[src/rtl/sqrt_accel_param.sv]
`default_nettype none
// ============================================================================
// sqrt_accel_param : bus-mapped restoring square-root unit, one root bit/cycle
// Optional REMAINDER register enabled by macro SQRT_ACCEL_REMAINDER_EN.
// Revision 1.0
// ============================================================================
module sqrt_accel_param #(
  parameter int WIDTH = 32
) (
  input  logic        clk,
  input  logic        reset,
  input  logic        cs,
  input  logic        we,
  input  logic [31:0] addr,
  input  logic [31:0] wdata,
  output logic [31:0] rdata,
  output logic        irq
);

  localparam int RW = WIDTH / 2;
  localparam int CW = (RW > 1) ? $clog2(RW) : 1;
  localparam int AW = RW + 3;

  typedef enum logic [0:0] {
    IDLE    = 1'b0,
    COMPUTE = 1'b1
  } state_t;

  state_t state, state_next;

  logic [WIDTH-1:0] radicand;
  logic [WIDTH-1:0] shift;
  logic [RW-1:0]    root;
  logic [RW-1:0]    q;
  logic [AW-1:0]    acc;
  logic [CW-1:0]    cnt;
  logic             done;
  logic             overrun;
`ifdef SQRT_ACCEL_REMAINDER_EN
  logic [RW:0]      remainder;
`endif

  logic busy, wr_radicand, wr_status, rd_root, start, last;

  assign busy        = (state == COMPUTE);
  assign wr_radicand = cs && we && (addr[3:2] == 2'b00);
  assign wr_status   = cs && we && (addr[3:2] == 2'b10);
  assign rd_root     = cs && !we && (addr[3:2] == 2'b01);
  assign start       = wr_radicand && (state == IDLE);
  assign last        = busy && (cnt == CW'(RW - 1));

  // Restoring step: bring down the next radicand pair, try subtracting 4q+1.
  logic [AW-1:0] acc_sh, trial, acc_next;
  logic [RW-1:0] q_next;

  always_comb begin
    acc_sh   = {acc[AW-3:0], shift[WIDTH-1:WIDTH-2]};
    trial    = {1'b0, q, 2'b01};
    acc_next = acc_sh;
    q_next   = {q[RW-2:0], 1'b0};
    if (acc_sh >= trial) begin
      acc_next = acc_sh - trial;
      q_next   = {q[RW-2:0], 1'b1};
    end
  end

  always_ff @(posedge clk) begin
    if (reset) state <= IDLE;
    else       state <= state_next;
  end

  always_comb begin
    state_next = state;
    case (state)
      IDLE:    if (start) state_next = COMPUTE;
      COMPUTE: if (last)  state_next = IDLE;
      default: state_next = IDLE;
    endcase
  end

  always_ff @(posedge clk) begin
    if (reset) begin
      radicand <= '0;
      shift    <= '0;
      root     <= '0;
      q        <= '0;
      acc      <= '0;
      cnt      <= '0;
      done     <= 1'b0;
      overrun  <= 1'b0;
    end else begin
      if (start) begin
        radicand <= wdata[WIDTH-1:0];
        shift    <= wdata[WIDTH-1:0];
        q        <= '0;
        acc      <= '0;
        cnt      <= '0;
      end else if (busy) begin
        shift <= {shift[WIDTH-3:0], 2'b00};
        acc   <= acc_next;
        q     <= q_next;
        cnt   <= cnt + CW'(1);
        if (last) root <= q_next;
      end

      // Completion wins over a same-edge ROOT read.
      if (start)        done <= 1'b0;
      else if (last)    done <= 1'b1;
      else if (rd_root) done <= 1'b0;

      if (wr_radicand && busy)         overrun <= 1'b1;
      else if (wr_status && wdata[2])  overrun <= 1'b0;
    end
  end

`ifdef SQRT_ACCEL_REMAINDER_EN
  always_ff @(posedge clk) begin
    if (reset)     remainder <= '0;
    else if (last) remainder <= acc_next[RW:0];
  end
`endif

  always_comb begin
    rdata = '0;
    if (cs && !we) begin
      case (addr[3:2])
        2'b00:   rdata = 32'(radicand);
        2'b01:   rdata = 32'(root);
        2'b10:   rdata = {29'b0, overrun, done, busy};
`ifdef SQRT_ACCEL_REMAINDER_EN
        2'b11:   rdata = 32'(remainder);
`else
        2'b11:   rdata = '0;
`endif
        default: rdata = '0;
      endcase
    end
  end

  assign irq = done;

  // The two top accumulator bits never carry a remainder; undecoded bus bits.
  logic unused_bits;
  assign unused_bits = ^{addr[31:4], addr[1:0], wdata, acc[AW-1:AW-2]};

endmodule
`default_nettype wire

[config.mk]
export PLATFORM = asap7
export DESIGN_NAME = sqrt_accel_param
export DESIGN_NICKNAME = d
export VERILOG_FILES = /design/src/rtl/sqrt_accel_param.sv
export SDC_FILE = /design/constraint.sdc
export NUM_CORES = 1
export LEC_CHECK = 0
export ABC_AREA = 1
export BUFFER_PORTS_ARGS = -buffer_cell BUFx4_ASAP7_75t_R
export CELL_PAD_IN_SITES_DETAIL_PLACEMENT = 0
export CELL_PAD_IN_SITES_GLOBAL_PLACEMENT = 1
export CORE_ASPECT_RATIO = 1.5
export CORE_MARGIN = 1.5
export CORE_UTILIZATION = 46
export CORNER = BC
export CTS_CLUSTER_DIAMETER = 20
export DETAILED_ROUTE_END_ITERATION = 6
export PLACE_DENSITY_LB_ADDON = 0.12
export SLEW_MARGIN = 20
export SYNTH_ARGS = -nofsm -noshare
export SYNTH_HDL_FRONTEND = slang
export SYNTH_SLANG_ARGS = --single-unit
[constraint.sdc]
# times in ps, capacitances in fF
create_clock -name clk -period 340 [get_ports clk]
set_input_delay 17 -clock clk [delete_from_list [all_inputs] [get_ports clk]]
set_output_delay 17 -clock clk [all_outputs]
set_load 2 [all_outputs]
# Yosys cells after proc, flatten, opt, wreduce, memory -nomap -nowiden

Index checks and enable logic that the tools add are counted.

Add/subtract/negate cells: 2
Order comparisons: 1
Eq/ne operators: 4
Mux-type cells: 13
Bitwise logic cells: 2
Reductions and logical operators: 16

Operators with widths:

| operator            | count |
|---|---|
| $pmux 32 s4         | 1 |
| $mux 32             | 3 |
| $ge 19x18->1        | 1 |
| $mux 17             | 1 |
| $sub 17x17->17      | 1 |
| $logic_and 1x1->1   | 9 |
| $mux 1              | 7 |
| $reduce_bool 2->1   | 3 |
| $add 4x1->4 const B | 1 |
| $eq 2x2->1 const B  | 2 |
| $eq 4x4->1 const B  | 1 |
| $reduce_and 3->1    | 1 |
| $eq 2x1->1 const B  | 1 |
| $logic_not 2->1     | 1 |
| $not 1->1           | 2 |
| $pmux 1 s2          | 1 |
| $reduce_or 2->1     | 1 |
| $logic_not 1->1     | 1 |

Register bits: 120
Input port bits: 68

# Logic depth before layout (Yosys ltp)

Gate-level depths: netlist of run 1.

Depth after elaboration: 5
Mapped depth: 12
Mapped depth without buffers: 11

# Worst setup path before layout of run 1

Ideal clock, no wire load.

Path kind: register to register
From: register shift[31]
To: register acc[15]
Library setup time: 15.4 ps
Data arrival time: 241.6 ps
Required time: 324.6 ps
Slack: 83.1 ps
Stages on the path, launching flop included: 13
Path buffers: 1
Period minus slack after synthesis: 256.9 ps
Path through: DFFHQNx1 > NAND2x1 > INVx1 > FAx1 > INVx1 > NOR2x1 > OAI21x1 > OAI21x1 > NAND3x1 > NAND2x2 > BUFx12f > OAI21x1 > AOI21x1

Word-level cells in the longest chain between the ends: 2
Elaborated cells on any way between the ends: 3
Classes of those cells: add/sub: 1; order compare: 1; mux: 1

Ends and longest elaborated chain:

| what                                                  | RTL line | text |
|---|---|---|
| start, declared                                       | 32       | `logic [WIDTH-1:0] shift;` |
| start signal, assigned                                | 94       | `shift <= wdata[WIDTH-1:0];` |
| start signal, assigned                                | 99       | `shift <= {shift[WIDTH-3:0], 2'b00};` |
| $sub 17x17->17 / $ge 19x18->1 (equally long branches) | 62, 61   |  |
| $mux 17 *                                             | 61       | `if (acc_sh >= trial) begin` |
| end signal, assigned                                  | 100      | `acc <= acc_next;` |
| end, declared                                         | 35       | `logic [AW-1:0] acc;` |

Mark *: on every way between the ends. The rest lies on a longest branch, timed or not.
A chain may end at the register's enable or synchronous reset.

# Worst setup path after layout of run 1

From: register shift[31]
To: register root[0]

Word-level cells in the longest chain between the ends: 2

Ends and longest elaborated chain:

| what                 | RTL line | text |
|---|---|---|
| $ge 19x18->1         | 61       |  |
| $mux 1               | 61       |  |
| end signal, assigned | 103      | `if (last) root <= q_next;` |
| end, declared        | 33       | `logic [RW-1:0] root;` |

Every way passes these cells.

==> metrics, run 1 <==
gr usage total=approximately 8%; die area=roughly 310 um2; Net Sw Frac=27.1%; Yosys reg bits=between 100 and 150; Fmax=about 3500 MHz; final instance area=117 um2; multi-input logic area=53.5 um2; crit path time final=around 280 ps; Worst setup EP type=register; PwrDens=about 14000 mW/mm2; drt initial violations=74; final setup fails=0; post-synth cell types=33; Core Footprint=208 um2; GRT M3 Usage=a little under a fifth; initial core utilization=47.0%; Avg Cell Area, Syn=0.123 um2; Max IR drop VDD=4.08 mV; Synth top cells by count=126 x INVx1, 120 x DFFHQNx1, 73 x NAND2x1; Worst-Skew Late Latency=63 ps; fraction of layout cells with a size suffix above 1=36.6%; largest cells by area after synthesis=DFFHQNx1 36%, OA21x2 7.2%, AOI21x1 6.8%; # rows=between 60 and 70; M4 routed wirelength=around 92 um; grt total ovfl=0; area leader, netlist=DFFHQNx1; Fill cells=1152; Top Ports=about 100; gp weighted congestion=roughly 0.53; register area=about 35 um2; hold crit path type=in2reg; hpwl dp=around 1500 um; vias in the first global route=between 6000 and 7000; clock skew=between 4 and 5 ps; largest net degree at the start of global routing=77; synth warn=1; type of the worst setup path=reg2reg; top cell type's share of synthesized area=a little over a third; placed inst area=106 um2; Reg power frac=between 30% and 40%; Vias/cell=between 6 and 7; Main synth FF type=DFFHQNx1; net switching power=0.431 mW; CTS max path bufs=2; GR Util M2=17.3%; Resize count post-CTS=0; M4 GRT Util=under 10%; proportion of power drawn by combinational gates=20.5%; area grow syn2layout=19.1%; Fin. Hold Viols=0; Clock power frac=roughly 43%; busiest grt layer=M3; DRC viols=0; Startpoint Class=register; Die W=about 15 um; WL M2=about 820 um; Mapped Nets=867; cts hold-fix bufs=64; post-DR wirelength/cell=~1.9 um; clock sink count=120; crit-path cells=NAND2x1 > INVx1 > FAx1 > INVx1 > NOR2x1 > OAI21x1 > OAI21x1 > NAND3x1 > NAND2x2 > OA21x2; setup bufs post-CTS=0; cts bufs inserted=17; cell-internal power=about 1.2 mW; Post-Syn Area=approximately 98 um2; H-tree Lvls=4; count leader, synth=INVx1; DR pass1 iterations=3; root buffer cell=BUFx4; slowest cell delay on critical path=approximately 50 ps; worst endpoint required time=about 390 ps; Worst-Margin Slew=approximately 150 ps; Arr. time, crit path=around 340 ps; Layout Nets=just under 1000; fin. max-slew vios=0; Slowest cell on crit path=DFFHQNx1; Max-cap violations=0; DRT Wirelength=2040 um; sequential-to-total area share from yosys stat=between 30% and 40%; Final TNS setup=0 ps; P_leak=~78 nW; via count=6992; CTS clk-pin slew, worst paths=roughly 11 ps; Tot Pwr=roughly 1.6 mW; first-pass GRT wire length=roughly 3300 um; length of routed M3 wiring=1080 um; Mapped Cells=798; n_diodes=0; Final Cycle Share=approximately 83%; normalized max-slew margin=between 50% and 60%; critical-path maximum fanout=18; CTS tree=done; ys async rst share=0%; RSZ-0062 raised after global routing=no; status=complete, no violations; port bufs=70; Final ANT Viol Nets=0; Die H=~21 um
-- critical path, delay by kind of cell, from the launching register on --
| family | cells | cell delay [ps] |
|---|---|---|
| AOI/OAI and AO/OA | 3 | 67 |
| adders and majority gates | 1 | 24 |
| buffers and inverters | 2 | 29 |
| DFF | 1 | 50 |
| and+or+nand+nor | 4 | 98 |
-- routing by layer --
metal | share of wire, % | vias up
M7 | 0 | -
M6 | 0 | 0
M5 | 2.6 | 0
M4 | 4.5 | 52
M3 | 53 | 254
M2 | 40 | 3836
M1 | - | 2850
-- registers in the layout, summed over array words and instances, names as in the netlist --
| signal | cells |
|---|---|
| shift | 32 |
| q | 16 |
| irq | 1 |
| root | 16 |
| radicand | 32 |
| acc | 17 |
| overrun | 1 |
| cnt | 4 |
| busy | 1 |
-- power by group through the flow --
stage | clock network, mW | logic, mW | registers [mW]
6_report | 0.681 | 0.327 | 0.585
5_1_grt | 0.704 | 0.343 | 0.586
3_3_place_gp | 0 | 0.309 | 0.600
3_5_place_dp | 0 | 0.311 | 0.600
2_1_floorplan | 0 | 0.280 | 0.597
4_1_cts | 0.688 | 0.328 | 0.585
-- cells in the final DEF (no fill, tap or decap), types with 4 or more instances in the layout --
cell and count:
OA211x2 24, AND2x2 20, DFFHQNx1 119, XOR2x2 21
AND3x1 33, AO22x1 7, NOR2x1 46, AO21x1 65
XNOR2x2 13, OAI22x1 7, NOR2x2 8, INVx3 4
INVx2 4, NAND2x1 73, BUFx10 16, OAI21x1 29
BUFx2 68, AOI21x1 57, BUFx12 6, OA21x2 69
BUFx4 71, AO32x1 16, BUFx3 6, INVx1 126
-- path summary, 6_finish.rpt --
| check | startpoint | to | slack (ps) | cells after the start |
|---|---|---|---|---|
| max | shift[31] | root[0] | 57 | 10 |
| min | wdata[31] | radicand[31] | 2 | 4 |
| max reg2reg | shift[31] | root[0] | 57 | 10 |
| min reg2reg | cnt[1] | cnt[1] | 43 | 1 |
-- per-stage QoR --
stage                     worst slack [ps]  util (%)  cells  hold slack (ps)
after floorplan                       83.1         -    798             11.7
after global placement                54.1      50.9    963             31.6
after detailed placement              52.6      50.9    963             31.5
after CTS                             56.0      55.9   1058            0.330
after global routing                  43.4      56.0   1059            0.976
final                                 56.8      56.0   1059             2.21
-- cell type report --
type	count	share of cell area, %
well taps	130	3.25
clock inverters	3	0.187
multi-input cells	503	45.9
clock buffers	28	4.75
repair buffers	143	10.9
inverters	132	5.06
flip-flops and latches	120	30.0
-- cell families (layout without fill, tap and decap cells) --
| family | Yosys count | in the layout | synth area share [%] |
|---|---|---|---|
| xor+xnor | 36 | 36 | 5.93 |
| compound gates | 277 | 277 | 30.5 |
| buf+inv | 175 | 306 | 9.65 |
| fa+ha+maj | 1 | 1 | 0.208 |
| flops | 120 | 120 | 35.7 |
| simple gates | 189 | 189 | 18.0 |
(Power assumes the default switching activity.)
==> run 2: changes to the inputs <==
clock period = 290 ps   (was 340 ps; I/O delays follow)
==> run 2 against run 1 <==
Compared with the run above:
- sequential power rose by 17%
- non-clock buffer count rose by 9
- clock skew fell by 1.5 ps
- clock power rose by 0.7%
- largest cell class unchanged
- flip-flop and latch count did not move
- fmax rose by 8.4%
- combinational power rose by 20%
- count of clock-buffer cells in the layout fell by 2
- final cell count rose by 0.94%
- core utilization barely moved
- worst setup slack got worse by 28 ps
- global-route usage rose by 0.16 points
==> metrics, run 2 (synthesis gave the netlist of run 1 again) <==
status=complete, no violations (unchanged); area grow syn2layout=19.0% (was 19.1%); Max-cap violations=0 (unchanged); H-tree Lvls=4 (unchanged); gp weighted congestion=0.530 (was 0.533); first-pass GRT wire length=3380 um (was 3320 um); Final Cycle Share=90.1% (was 83.3%); RSZ-0062 raised after global routing=no (unchanged); root buffer cell=BUFx4 (unchanged); Vias/cell=6.61 (was 6.60); Fin. Hold Viols=0 (unchanged); largest net degree at the start of global routing=76 (was 77); # rows=65 (unchanged); Fmax=3830 MHz (was 3530 MHz); Setup WS post-layout=28.8 ps (was 56.8 ps); crit path time final=261 ps (was 283 ps); PwrDens=15100 mW/mm2 (was 13700 mW/mm2); drt initial violations=117 (was 74); final setup fails=0 (unchanged); Die H=20.9 um (unchanged); Core Footprint=208 um2 (unchanged); most common cell after layout, fill and taps aside=INVx1 (unchanged); Fill cells=1103 (was 1152); registers with the most flip-flops=radicand: 32 flops, shift: 32 flops, acc: 17 flops (unchanged); P_leak=77.2 nW (was 77.6 nW); grt total ovfl=0 (unchanged); Startpoint Class=register (unchanged); worst hold slack=8.13 ps (was 2.21 ps); worst endpoint required time=340 ps (was 393 ps); die area=311 um2 (unchanged); via count=7061 (was 6992); hold crit path type=in2reg (unchanged); CTS tree=done (unchanged); Max IR drop VDD=4.88 mV (was 4.08 mV); Final ANT Viol Nets=0 (unchanged); Worst Setup Slack post-DPL=28.8 ps (was 52.6 ps); fraction of layout cells with a size suffix above 1=37.3% (was 36.6%); clock skew=3.40 ps (was 4.87 ps); Layout Nets=995 (was 986); Resize count post-CTS=0 (unchanged); port bufs=70 (unchanged); CTS max path bufs=2 (unchanged); vias in the first global route=6978 (was 6843); critical-path maximum fanout=10 (was 18); initial core utilization=47.0% (unchanged); clock sink count=120 (unchanged); fin. max-slew vios=0 (unchanged); type of the worst setup path=reg2reg (unchanged); Die W=14.9 um (unchanged); Arr. time, crit path=312 ps (was 336 ps); n_diodes=0 (unchanged); final instance area=117 um2 (about the same); cts bufs inserted=17 (unchanged); Worst-Margin Slew=138 ps (was 154 ps); post-DR wirelength/cell=1.94 um (was 1.93 um); hpwl dp=1510 um (was 1450 um); Worst-Skew Late Latency=61 ps (was 63 ps); gr usage total=8.35% (was 8.18%); CTS clk-pin slew, worst paths=11 ps (about the same); Top Ports=101 (unchanged); normalized max-slew margin=56.8% (was 51.8%); Tot Pwr=1.76 mW (was 1.59 mW); DRC viols=0 (unchanged); Final TNS setup=0 ps (unchanged); DRT Wirelength=2070 um (was 2040 um); Worst setup EP type=register (unchanged); commonest cells after routing, fill and taps aside=126 x INVx1, 119 x DFFHQNx1, 73 x NAND2x1, 72 x BUFx2, 71 x BUFx4 (was 126 x INVx1, 119 x DFFHQNx1, 73 x NAND2x1, 71 x BUFx4, 69 x OA21x2); placed inst area=107 um2 (was 106 um2); DR pass1 iterations=4 (was 3)
[run 2: changes by cell type in the layout (fill, tap and decap cells not counted)]
cell    change
INVx3       +3
BUFx4f      +2
BUFx3       +6
BUFx12      -4
BUFx2       +4
BUFx24      -1
[run 2: cell type report]
class	count	area, um2	share of cell area [%]
Inverter	132	5.90	5.07
Multi-Input combinational cell	503	53.5	45.9
Clock inverter	6	0.437	0.375
Sequential cell	120	35.0	30.0
Clock buffer	26	4.48	3.84
Tap cell	130	3.79	3.25
Timing Repair Buffer	152	13.4	11.5
[run 2: through the flow]
stage          util [%]  std cells
3_3_place_gp       51.2        969
2_1_floorplan         -        798
5_1_grt            55.9       1069
4_1_cts            55.8       1067
3_5_place_dp       51.2        969
6_report           55.9       1069
[run 2: worst paths after layout]
kind	startpoint	end	slack, ps	cells after the start
setup / recovery	shift[31]	acc[16]	29	12
hold / removal	wdata[4]	radicand[4]	8	5
setup reg to reg	shift[31]	acc[16]	29	12
hold reg to reg	cnt[1]	cnt[1]	44	1
[run 2: routing by layer]
layer  track usage, %  wire length [um]  up-vias
M1                  -                 -     2869
M2               17.4               799     3857
M3               18.6              1100      283
M4               1.87               116       52
M5               2.32                60        0
M6                  0                 0        0
M7                  0                 0        -
[run 2: worst max-delay path, cell delays in order (launching register included)]
cell and delay [ps]:
DFFHQNx1 49, NAND2x1 22, INVx1 12, FAx1 24
INVx1 17, NOR2x1 11, OAI21x1 13, OAI21x1 16
NAND3x1 15, NAND2x2 13, BUFx3 24, OAI21x1 14
AOI21x1 10
[run 2: timing repair]
item,in CTS,in global routing
setup buffers,0,0
hold buffers,66,2
hold endpoints to repair,64,2
[run 2: report_power, final]
group	switching [mW]	leakage [nW]	internal [mW]
Sequential	0.0182	19.7	0.666
Combinational	0.228	53.1	0.165
Clock	0.262	4.39	0.423
